<file path="src/rtl/cpu_run_pkg.sv">
// Shared types and defaults for the CPU run controller.
package cpu_run_pkg;

    typedef enum logic [1:0] {
        IDLE = 2'd0,
        LOAD = 2'd1,
        RUN  = 2'd2,
        DONE = 2'd3
    } run_state_t;

    localparam int          PROG_ID_W   = 2;
    localparam int          CNT_W_DEF   = 16;
    localparam logic [15:0] TIMEOUT_DEF = 16'hFFFF;

endpackage

</file>
<file path="src/rtl/run_cycle_counter.sv">
// Run-cycle counter: count includes the cycle currently enabled, so the first
// enabled cycle reads 1; terminal flags that count equals limit in that cycle.
module run_cycle_counter #(
    parameter int CNT_W = 16
) (
    input  logic             clock,
    input  logic             reset,
    input  logic             clear,
    input  logic             enable,
    input  logic [CNT_W-1:0] limit,
    output logic [CNT_W-1:0] count,
    output logic             terminal
);

    logic [CNT_W-1:0] q;

    always_ff @(posedge clock) begin
        if (!reset) begin
            q <= '0;
        end else if (clear) begin
            q <= '0;
        end else if (enable) begin
            q <= q + CNT_W'(1);
        end
    end

    // q holds completed cycles; the in-progress cycle is added while enabled.
    assign count    = enable ? (q + CNT_W'(1)) : q;
    assign terminal = enable && (count == limit);

endmodule

</file>
<file path="src/rtl/cpu_run_ctrl.sv">
// Run controller in front of the CPU: sequences programs, times each run and
// aborts on timeout. Optional per-program cycle log under CPU_RUN_PERPROG_LOG_EN.
module cpu_run_ctrl
    import cpu_run_pkg::*;
#(
    parameter int               NUM_PROGS    = 3,
    parameter int               CNT_W        = CNT_W_DEF,
    parameter logic [CNT_W-1:0] TIMEOUT      = CNT_W'(TIMEOUT_DEF),
    parameter int               START_CYCLES = 2
) (
    input  logic                 clock,
    input  logic                 reset,
    input  logic                 go,
    input  logic                 run_all,
    input  logic [PROG_ID_W-1:0] prog_sel,
    input  logic                 halt,
    output logic                 start,
    output logic [PROG_ID_W-1:0] prog_id,
    output logic                 busy,
    output logic                 done,
    output logic                 timeout,
    output logic [CNT_W-1:0]     cycle_count,
`ifdef CPU_RUN_PERPROG_LOG_EN
    input  logic [PROG_ID_W-1:0] rd_idx,
    output logic [CNT_W-1:0]     rd_count,
`endif
    output run_state_t           state_dbg
);

    // Handshake: go is a single-cycle request honoured only in IDLE/DONE;
    // halt is a level from the CPU, only looked at while in RUN.
    localparam int LW = (START_CYCLES > 1) ? $clog2(START_CYCLES) : 1;

    run_state_t       state, state_d;
    logic             accept_go, load_last, halt_exit, to_exit, next_prog;
    logic             run_all_q;
    logic [LW-1:0]    load_cnt;
    logic [CNT_W-1:0] run_count;
    logic             run_term;
    logic             cnt_clear, cnt_en;

    assign cnt_en    = (state == RUN);
    assign cnt_clear = (state != RUN);

    run_cycle_counter #(
        .CNT_W (CNT_W)
    ) u_run_cnt (
        .clock    (clock),
        .reset    (reset),
        .clear    (cnt_clear),
        .enable   (cnt_en),
        .limit    (TIMEOUT),
        .count    (run_count),
        .terminal (run_term)
    );

    always_ff @(posedge clock) begin
        if (!reset) begin
            state <= IDLE;
        end else begin
            state <= state_d;
        end
    end

    always_comb begin
        state_d   = state;
        accept_go = 1'b0;
        load_last = 1'b0;
        halt_exit = 1'b0;
        to_exit   = 1'b0;
        next_prog = 1'b0;
        start     = 1'b1;
        busy      = 1'b0;
        done      = 1'b0;
        case (state)
            IDLE, DONE: begin
                done = (state == DONE);
                if (go && (run_all || (32'(prog_sel) < NUM_PROGS))) begin
                    accept_go = 1'b1;
                    state_d   = LOAD;
                end
            end
            LOAD: begin
                busy = 1'b1;
                if (load_cnt == LW'(START_CYCLES - 1)) begin
                    load_last = 1'b1;
                    state_d   = RUN;
                end
            end
            RUN: begin
                start = 1'b0;
                busy  = 1'b1;
                // halt has priority over a coincident timeout
                if (halt) begin
                    halt_exit = 1'b1;
                    if (run_all_q && (32'(prog_id) < NUM_PROGS - 1)) begin
                        next_prog = 1'b1;
                        state_d   = LOAD;
                    end else begin
                        state_d = DONE;
                    end
                end else if (run_term) begin
                    to_exit = 1'b1;
                    state_d = DONE;
                end
            end
            default: state_d = IDLE;
        endcase
    end

    always_ff @(posedge clock) begin
        if (!reset) begin
            prog_id     <= '0;
            run_all_q   <= 1'b0;
            timeout     <= 1'b0;
            cycle_count <= '0;
            load_cnt    <= '0;
        end else begin
            if (accept_go) begin
                prog_id     <= run_all ? '0 : prog_sel;
                run_all_q   <= run_all;
                timeout     <= 1'b0;
                cycle_count <= '0;
            end
            if (state == LOAD) begin
                load_cnt <= load_last ? '0 : (load_cnt + LW'(1));
            end else begin
                load_cnt <= '0;
            end
            if (halt_exit) begin
                cycle_count <= run_count;
            end
            if (next_prog) begin
                prog_id <= prog_id + PROG_ID_W'(1);
            end
            if (to_exit) begin
                timeout     <= 1'b1;
                cycle_count <= TIMEOUT;
            end
        end
    end

`ifdef CPU_RUN_PERPROG_LOG_EN
    logic [CNT_W-1:0] log_q [NUM_PROGS];

    always_ff @(posedge clock) begin
        if (!reset || accept_go) begin
            for (int i = 0; i < NUM_PROGS; i++) begin
                log_q[i] <= '0;
            end
        end else if (halt_exit) begin
            log_q[prog_id] <= run_count;
        end else if (to_exit) begin
            log_q[prog_id] <= TIMEOUT;
        end
    end

    assign rd_count = (32'(rd_idx) < NUM_PROGS) ? log_q[rd_idx] : '0;
`endif

    assign state_dbg = state;

endmodule
</file>
<file path="config.mk">
export PLATFORM = asap7
export DESIGN_NAME = cpu_run_ctrl
export DESIGN_NICKNAME = d
export VERILOG_FILES = /design/src/rtl/cpu_run_pkg.sv /design/src/rtl/run_cycle_counter.sv /design/src/rtl/cpu_run_ctrl.sv
export SDC_FILE = /design/constraint.sdc
export NUM_CORES = 1
export LEC_CHECK = 0
export BUFFER_PORTS_ARGS = -buffer_cell BUFx2_ASAP7_75t_R
export CORE_UTILIZATION = 51
export CORNER = TC
export DETAILED_ROUTE_END_ITERATION = 10
export PLACE_DENSITY_LB_ADDON = 0.15
export SLEW_MARGIN = 10
export SYNTH_ARGS = -nofsm -noshare
export SYNTH_HDL_FRONTEND = slang
export SYNTH_SLANG_ARGS = --single-unit
</file>
<file path="constraint.sdc">
# times in ps, capacitances in fF
create_clock -name clock -period 510 [get_ports clock]
set_clock_uncertainty 20 [all_clocks]
set_input_delay 25.5 -clock clock [delete_from_list [all_inputs] [get_ports clock]]
set_output_delay 25.5 -clock clock [all_outputs]
set_load 3 [all_outputs]
</file>
==> results.py, run 1 <==
metrics = {
    "outcome": {
        "run_status": "complete, no violations",
    },
    "global_routing": {
        "grt_max_degree": 25,
        "grt_pass1_wl_um": 836,
        "grt.overflow.total": 0,
        "grt_use_total_pct": 7.426,
        "grt_pass1_vias": 1888,
    },
    "finish": {
        "antenna_cells": 0,
        "syn_to_final_growth_pct": 13.71,
        "nets": 256,
        "final_cell_area_sq_um": 31.80,
        "drive_above_1_share_pct": 42.40,
        "finalNonFillerCells": 304,
        "fillerInstances": 300,
    },
    "clocking": {
        "clk_path_buf_depth": 2,
        "htreeDepth": 2,
        "cts_tree": "built",
        "numCtsBuffers": 5,
        "clkTransAtPathRegs_ps": 39,
        "insertion_delay_ps": 55,
        "cts_resized": 0,
        "cts.sinks": 39,
        "clockRootBuffer": "BUFx2",
        "ctsHoldBuffers": 3,
        "postCtsSetupBuffers": 0,
    },
    "logic_synthesis": {
        "synthCells": 216,
        "ys_types": 27,
        "synth_nets": 223,
        "ys_seq_area_share_pct": 40.67,
        "ys_ff_latch": 39,
        "yosysMostFrequentCell": "DFFHQNx1",
        "ys.warnings.count": 1,
        "avgSynthCellArea_sq_um": 0.1295,
        "yosysTopAreaCellShare_pct": 40.67,
        "yosys_most_used_dff": "DFFHQNx1",
        "async_reset_ff_share_pct": 0,
        "synth.area.top_cells": "DFFHQNx1 (41%), OA21x2 (8.4%), XOR2x2 (5.2%)",
        "synthTopCellsByCount": "DFFHQNx1 (39), INVx1 (30), OA21x2 (23)",
        "syn_area_sq_um": 27.96,
        "yosysTopAreaCell": "DFFHQNx1",
    },
    "pwr": {
        "power_mw": 0.1514,
        "leakagePower_nw": 30.07,
        "peakVddDrop_uv": 1224,
        "p_per_area_mw_per_mm2": 4762,
    },
    "detailed_routing": {
        "vias": 2062,
        "wl_m4_um": 43,
        "viasPerCell": 6.783,
        "wire_per_inst_um": 1.730,
        "route.detailed.drc": 0,
        "drt_iter0_drc": 35,
        "wl_m3_um": 240,
        "m2_length_um": 217,
        "firstDrtPassIters": 3,
        "antenna_left": 0,
        "drt_wl_total_um": 526,
    },
    "sta": {
        "drv_slew": 0,
        "maxSlewHeadroom_pct": 66.10,
        "tns_ps": 0,
        "timing.final.hold_violations": 0,
        "rsz0062_at_grt": "false",
        "setup_viol": 0,
        "fmax_ghz": 2.370,
        "period_needed_ps": 421.9,
        "fin_crit_sh_pct": 82.72,
        "tightest_slew_ps": 108.5,
    },
    "critical_path": {
        "cp_max_fo": 18,
        "crit_arrival_ps": 446,
        "startpoint_type": "flip-flop",
        "reg2reg_depth": 6,
        "worstPathRequired_ps": 534,
        "cp-end-kind": "flip-flop",
        "crit_type": "reg2reg",
        "worst-r2r-setup-slack_ps": 88,
        "timing.rr.start": "u_run_cnt.q[0]",
        "reg2reg_to": "cycle_count[4]",
    },
    "placed_design": {
        "gp_congestion": 0.5357,
        "dpl-instance-area_sq_um": 30.85,
        "hpwl_um": 384.9,
        "io_buffers": 30,
        "place_inst": 291,
    },
    "floorplan": {
        "die_w_um": 9.404,
        "initial_core_util_pct": 52.23,
        "die_area_sq_um": 88.44,
        "rows": 27,
        "die_y_um": 9.404,
        "ioPinCount": 31,
        "coreArea_sq_um": 53.54,
    },
    "min_path": {
        "min_path_cells": 4,
        "hold_path.class": "in2reg",
        "min_to": "prog_id[1]",
        "worstHoldStart": "prog_sel[1]",
    },
    "job": {
        "drv_cap": 0,
    },
}
## critical path: stages, from the launching register on
cell	delay (ps)
DFFHQNx1	91
OR3x1	42
OR4x1	51
OR5x1	64
XOR2x2	46
AND5x2	58
OA21x2	35
## final cells by class
cell class	instances	area [sq um]	share of cell area [%]
Multi-Input combinational cell	135	14.20	44.66
Clock inverter	2	0.1458	0.4585
Timing Repair Buffer	36	2.639	8.299
Sequential cell	39	11.37	35.76
Inverter	32	1.429	4.493
Clock buffer	6	0.4374	1.376
Tap cell	54	1.575	4.952
## state kept, by name, summed over array words and instances, names as in the netlist
| register | count |
|---|---|
| state_dbg | 2 |
| timeout | 1 |
| u_run_cnt.q | 16 |
| load_cnt | 1 |
| cycle_count | 16 |
| run_all_q | 1 |
| prog_id | 2 |
## cell families after synthesis
logic type | after synthesis | synth area share, %
AND/OR/NAND/NOR | 75 | 25.29
AO/OA/AOI/OAI | 48 | 18.61
buffers and inverters | 42 | 8.551
flip-flops | 39 | 40.67
XOR/XNOR | 12 | 6.882
## layer usage
layer	GRT usage [%]	share of wire (%)	vias to the layer above
M7	0	0	-
M6	0	0	0
M5	3.262	4.6	0
M4	2.608	8.2	26
M3	14.31	46	120
M2	16.12	41	1108
M1	-	-	808
## metrics by stage
step	hold slack [ps]	util, %	setup slack, ps
6_report	3.447	59.40	88.10
5_1_grt	2.662	59.40	78.93
4_1_cts	1.297	59.12	92.41
3_5_place_dp	35.97	57.63	93.47
3_3_place_gp	36.99	57.63	95.84
2_1_floorplan	9.609	-	128.6
## worst max path at each step
stage,start,to,cells past startpoint,slack [ps]
2_1_floorplan,u_run_cnt.q[0],cycle_count[10],8,129
3_3_place_gp,u_run_cnt.q[0],cycle_count[3],6,96
3_5_place_dp,u_run_cnt.q[0],cycle_count[4],6,93
4_1_cts,u_run_cnt.q[0],cycle_count[4],6,92
5_1_grt,u_run_cnt.q[0],cycle_count[4],6,79
6_report,u_run_cnt.q[0],cycle_count[4],6,88
## power by group
| part | switching, mW | internal [mW] |
|---|---|---|
| Combinational | 0.00843 | 0.00616 |
| Clock | 0.0310 | 0.0135 |
| Sequential | 0.00102 | 0.0913 |
## layout by cell type (no fill, tap or decap)
master	synthesis	final
BUFx2	6	41
DFFHQNx1	39	39
INVx1	30	30
OA21x2	23	23
AND2x2	16	16
AND3x1	14	14
AO32x1	10	10
NOR2x1	9	9
XOR2x2	9	9
OR3x1	9	9
OR4x1	9	9
AO21x1	8	8
NAND2x1	5	5
OR2x2	5	5
OR5x1	4	4
XNOR2x2	3	3
INVx2	2	2
OAI21x1	2	2
AND4x1	2	2
OA211x2	2	2
INVx3	0	2
AND5x1	1	1
AO31x2	1	1
AO221x1	1	1
AND5x2	1	1
OAI22x1	1	1
BUFx3	1	1
(Power assumes the default switching activity.)
==> run 2, diff against run 1 <==
clock period = 365 ps   (was 510 ps; I/O delays follow)
==> run 2 against run 1 <==
Power is 47% higher. Final cell count rose by 7.2%. Clock power is 59% higher. Highest routed layer unchanged. Largest power group unchanged. Critical endpoint is now cycle_count[8].
==> results.py, run 2 (same netlist as run 1, synthesis figures left out) <==
metrics = {
    "sta": {
        "rsz0062_at_grt": "false",
        "setup_viol": 0,
        "tns_ps": 0,
        "fin_crit_sh_pct": 97.85,
        "fmax_ghz": 2.800,
        "period_needed_ps": 357.1,
        "tightest_slew_ps": 114.9,
        "maxSlewHeadroom_pct": 64.08,
        "holdWs_ps": 5.973,
        "timing.final.hold_violations": 0,
        "drv_slew": 0,
    },
    "global_routing": {
        "grt_max_degree": 25,
        "grt_use_total_pct": 7.980,
        "grt_pass1_vias": 1976,
        "grt_pass1_wl_um": 894,
        "grt.overflow.total": 0,
    },
    "critical_path": {
        "setup.worst_path.end": "cycle_count[8]",
        "startpoint_type": "flip-flop",
        "crit_type": "reg2reg",
        "worstPathRequired_ps": 387,
        "crit_arrival_ps": 379,
        "reg2reg_depth": 6,
        "critPathLaunch": "u_run_cnt.q[3]",
        "cp_max_fo": 9,
        "worst-r2r-setup-slack_ps": 8,
        "timing.rr.start": "u_run_cnt.q[3]",
        "reg2reg_to": "cycle_count[8]",
        "cp-end-kind": "flip-flop",
    },
    "clocking": {
        "clockRootBuffer": "BUFx2",
        "insertion_delay_ps": 54,
        "clk_path_buf_depth": 2,
        "numCtsBuffers": 5,
        "cts.sinks": 39,
        "cts_tree": "built",
        "clkTransAtPathRegs_ps": 37,
        "htreeDepth": 2,
    },
    "floorplan": {
        "initial_core_util_pct": 52.23,
        "die_w_um": 9.404,
        "die_area_sq_um": 88.44,
        "rows": 27,
        "coreArea_sq_um": 53.54,
        "ioPinCount": 31,
        "die_y_um": 9.404,
    },
    "finish": {
        "layout_common_cells": "BUFx2 (41), DFFHQNx1 (39), INVx1 (30), OA21x2 (23), BUFx3 (22)",
        "final_common_cell": "BUFx2",
        "final_cell_area_sq_um": 34.10,
        "drive_above_1_share_pct": 47.06,
        "largest_registers": "cycle_count: 16 flops, u_run_cnt.q: 16 flops",
        "finalNonFillerCells": 326,
        "nets": 279,
        "syn_to_final_growth_pct": 21.95,
        "antenna_cells": 0,
    },
    "detailed_routing": {
        "drt_iter0_drc": 41,
        "firstDrtPassIters": 4,
        "drt_wl_total_um": 559,
        "viasPerCell": 6.482,
        "wire_per_inst_um": 1.715,
        "route.detailed.drc": 0,
        "vias": 2113,
        "antenna_left": 0,
    },
    "placed_design": {
        "gp_congestion": 0.5393,
        "place_inst": 311,
        "io_buffers": 30,
        "dpl-instance-area_sq_um": 32.60,
        "hpwl_um": 404.6,
    },
    "pwr": {
        "p_per_area_mw_per_mm2": 6507,
        "power_mw": 0.2219,
        "leakagePower_nw": 34.77,
        "peakVddDrop_uv": 1461,
    },
    "min_path": {
        "worstHoldStart": "run_all",
        "hold_path.class": "in2reg",
    },
    "job": {
        "drv_cap": 0,
    },
    "outcome": {
        "run_status": "complete, no violations",
    },
}
[run 2: changes by cell type in the layout (fill, tap and decap cells not counted), sizes merged]
| cell | before | now |
|---|---|---|
| AND5 | 2 | 3 |
| INV | 34 | 32 |
| BUF | 42 | 65 |
[run 2: layout make-up]
class | count | area, sq um
fillers | 302 | 19.44
multi-input cells | 136 | 14.49
flip-flops and latches | 39 | 11.37
repair buffers | 58 | 4.549
well taps | 54 | 1.575
inverters | 32 | 1.429
clock buffers | 7 | 0.6853
[run 2: worst min path at each step]
stage | to | slack (ps) | cells past startpoint
2_1_floorplan | load_cnt | 2 | 1
3_3_place_gp | run_all_q | 36 | 2
3_5_place_dp | run_all_q | 36 | 2
4_1_cts | run_all_q | 5 | 4
5_1_grt | run_all_q | 2 | 4
6_report | run_all_q | 6 | 4
[run 2: timing repair]
item	CTS	global route
hold buffers	6	0
resized for setup	1	0
setup buffers	0	1
setup endpoints to repair	18	18
endpoints found under the hold margin	22	0
cloned	1	0
pin swaps	1	2
[run 2: per-stage QoR]
stage | setup WS, ps | utilization [%]
floorplan | -9.534 | -
global placement | -6.533 | 60.89
detailed placement | -8.114 | 60.89
CTS | 6.141 | 63.53
global route | 0.7024 | 63.70
finish | 7.856 | 63.70
[run 2: layer usage]
| metal | global-route usage [%] | routed length [um] |
|---|---|---|
| M2 | 17.34 | 221 |
| M3 | 15.60 | 269 |
| M4 | 3.214 | 48 |
| M5 | 2.775 | 20 |
| M6 | 0 | 0 |
| M7 | 0 | 0 |
[run 2: report_power, final]
part | leakage, nW | internal (mW) | switching (mW)
Combinational | 25.4 | 0.00972 | 0.0126
Sequential | 8.56 | 0.128 | 0.00109
Clock | 0.784 | 0.0304 | 0.0405
Total | 34.8 | 0.168 | 0.0541
[run 2: critical path: stages (launching register included)]
cell,delay [ps]
DFFHQNx1,64
OR4x1,42
OR5x1,51
OR5x1,51
XOR2x2,41
AND5x2,47
OA21x2,30
==> run 3, diff against run 2 <==
ABC_AREA = 1   (was unset)
==> run 3 against run 2 <==
Power grew 54%. Register-to-register slack better by 3 ps. Final cell count is 29% higher. Via count rose by 14%. Area after synthesis grew 29%. Fmax grew 0.89%. Global-route usage is 0.48 points lower. Core utilization rose by 0.65 points. Clock power up 0.8%. Non-clock buffer count increased by 14. Routed wire length is 17% higher.
==> results.py, run 3 <==
metrics = {
    "sta": {
        "tns_ps": 0,
        "maxSlewHeadroom_pct": 62.89,
        "tightest_slew_ps": 118.8,
        "fmax_ghz": 2.825,
        "timing.final.hold_violations": 0,
        "period_needed_ps": 354.0,
        "drv_slew": 0,
        "setup_viol": 0,
        "fin_crit_sh_pct": 96.98,
    },
    "global_routing": {
        "grt_max_degree": 21,
        "grt_pass1_vias": 2234,
        "grt.overflow.total": 0,
        "grt_use_total_pct": 7.501,
        "grt_pass1_wl_um": 1047,
    },
    "logic_synthesis": {
        "syn_area_sq_um": 36.01,
        "synth.area.top_cells": "DFFHQNx1 (32%), NOR2x1 (9.2%), AOI21x1 (8.4%)",
        "yosysMostFrequentCell": "INVx1",
        "ys.warnings.count": 1,
        "avgSynthCellArea_sq_um": 0.1242,
        "synth_nets": 297,
        "ys_seq_area_share_pct": 31.58,
        "yosysTopAreaCellShare_pct": 31.58,
        "async_reset_ff_share_pct": 0,
        "yosysTopAreaCell": "DFFHQNx1",
        "synthTopCellsByCount": "INVx1 (57), DFFHQNx1 (39), NOR2x1 (38)",
        "ys_types": 27,
        "ys_ff_latch": 39,
        "synthCells": 290,
        "yosys_most_used_dff": "DFFHQNx1",
    },
    "detailed_routing": {
        "drt_iter0_drc": 47,
        "wire_per_inst_um": 1.552,
        "viasPerCell": 5.730,
        "firstDrtPassIters": 4,
        "antenna_left": 0,
        "route.detailed.drc": 0,
        "vias": 2418,
        "drt_wl_total_um": 655,
    },
    "critical_path": {
        "crit_arrival_ps": 372,
        "worstPathRequired_ps": 383,
        "crit_buf_inv": 1,
        "cp_max_fo": 10,
        "cp_slowest_stage_delay_ps": 69,
        "reg2reg_to": "cycle_count[12]",
        "timing.rr.start": "u_run_cnt.q[4]",
        "cp-end-kind": "flip-flop",
        "startpoint_type": "flip-flop",
        "reg2reg_depth": 9,
        "crit_type": "reg2reg",
        "cpMaxStageDelayCell": "DFFHQNx1",
        "worst-r2r-setup-slack_ps": 11,
        "crit_family": "simple AND/OR/NAND/NOR gates",
        "cp_cell_sequence": "NOR2x1 -> NAND3x1 -> NOR2x1 -> NAND3x1 -> XNOR2x2 -> NOR3x1 -> NAND3x2 -> BUFx6f -> AOI21x1",
    },
    "finish": {
        "drive_above_1_share_pct": 39.50,
        "antenna_cells": 0,
        "largest_registers": "cycle_count: 16 flops, u_run_cnt.q: 16 flops",
        "final_common_cell": "INVx1",
        "syn_to_final_growth_pct": 21.13,
        "final_cell_area_sq_um": 43.62,
        "nets": 368,
        "final_core_util_pct": 64.34,
        "layout_common_cells": "INVx1 (57), BUFx2 (47), DFFHQNx1 (38), NOR2x1 (37), BUFx3 (28)",
        "finalNonFillerCells": 422,
    },
    "placed_design": {
        "io_buffers": 30,
        "gp_congestion": 0.5766,
        "dpl-instance-area_sq_um": 41.09,
        "place_inst": 395,
        "hpwl_um": 508.9,
    },
    "min_path": {
        "worstHoldStart": "run_all",
        "min_to": "prog_id[0]",
        "hold_path.class": "in2reg",
        "min_path_cells": 6,
    },
    "clocking": {
        "clk_path_buf_depth": 2,
        "cts.sinks": 39,
        "cts_tree": "built",
        "htreeDepth": 2,
        "insertion_delay_ps": 54,
        "clockRootBuffer": "BUFx2",
        "numCtsBuffers": 5,
        "clkTransAtPathRegs_ps": 37,
    },
    "floorplan": {
        "ioPinCount": 31,
        "die_w_um": 10.40,
        "die_y_um": 10.40,
        "rows": 30,
        "die_area_sq_um": 108.2,
        "coreArea_sq_um": 67.80,
        "initial_core_util_pct": 53.12,
    },
    "pwr": {
        "leakagePower_nw": 41.51,
        "peakVddDrop_uv": 2766,
        "p_comb_share_pct": 35.9,
        "p_int_mw": 0.2158,
        "swShare_pct": 36.81,
        "p_per_area_mw_per_mm2": 7829,
        "p_seq_share_pct": 43.2,
        "power.net_switching_mw": 0.1257,
        "clockPowerShare_pct": 20.9,
    },
    "job": {
        "drv_cap": 0,
    },
    "outcome": {
        "run_status": "complete, no violations",
    },
}
[run 3: changes by cell type in the layout (fill, tap and decap cells not counted), sizes merged, moves of 12 or more]
| cell | before | now |
|---|---|---|
| NOR2 | 9 | 42 |
| INV | 32 | 59 |
| AOI21 | 0 | 26 |
| NAND2 | 5 | 29 |
| BUF | 65 | 80 |
| OA21 | 23 | 8 |
| OA22 | 0 | 12 |
[run 3: repair_timing]
item | CTS | global route
endpoints found under the hold margin | 8 | 0
gates resized for setup | 0 | 5
setup endpoints to repair | 0 | 17
setup buffers | 0 | 9
hold buffers | 10 | 0
[run 3: logic make-up (layout without fill, tap and decap cells)]
| group | Yosys count | in the layout | share of synthesized area [%] |
|---|---|---|---|
| xor gates and xnor gates | 15 | 15 | 6.680 |
| DFF | 39 | 39 | 31.58 |
| and+or+nand+nor | 112 | 112 | 32.79 |
| AOI/OAI and AO/OA | 57 | 57 | 18.79 |
| buffers and inverters | 67 | 139 | 10.16 |
[run 3: cell type report]
cell class	count	area, sq um
Clock buffer	8	0.7144
Sequential cell	39	11.39
Inverter	59	2.654
Tap cell	60	1.750
Multi-Input combinational cell	184	21.17
Timing Repair Buffer	72	5.949
Fill cell	383	24.17
[run 3: worst min-delay path, delay by kind of cell]
| kind | cells | cell delay, ps |
|---|---|---|
| simple gates | 2 | 24 |
| buf+inv | 2 | 31 |
| compound gates | 2 | 24 |
[run 3: power by group through the flow]
stage / clock network [mW] / logic, mW / registers [mW]
after global routing: 0.0760 / 0.129 / 0.148
after detailed placement: 0 / 0.121 / 0.153
final: 0.0715 / 0.123 / 0.147
after global placement: 0 / 0.121 / 0.153
after CTS: 0.0717 / 0.124 / 0.147
after floorplan: 0 / 0.0893 / 0.154
[run 3: worst max path at each step]
stage,cells after the start,endpoint,slack [ps],start
6_report,9,cycle_count[12],11,u_run_cnt.q[4]
5_1_grt,12,cycle_count[11],-0.6,state_dbg[0]
4_1_cts,12,cycle_count[5],3,state_dbg[0]
3_5_place_dp,9,cycle_count[4],9,u_run_cnt.q[2]
3_3_place_gp,12,timeout,10,state_dbg[0]
2_1_floorplan,12,cycle_count[10],-23,state_dbg[0]
[run 3: through the flow]
stage          hold WS [ps]  setup WS, ps  power [mW]
6_report              3.824         11.01      0.3415
2_1_floorplan         1.528        -22.77      0.2436
5_1_grt               2.786       -0.5574      0.3532
3_3_place_gp          27.09         10.42      0.2741
4_1_cts               3.780         3.205      0.3431
3_5_place_dp          27.36         9.215      0.2745
[run 3: layer usage]
metal	up-vias	wire, um	global-route usage (%)
M7	-	0	0
M6	0	0	0
M5	0	15	1.845
M4	22	46	1.885
M3	85	316	15.00
M2	1267	278	17.68
M1	1044	-	-
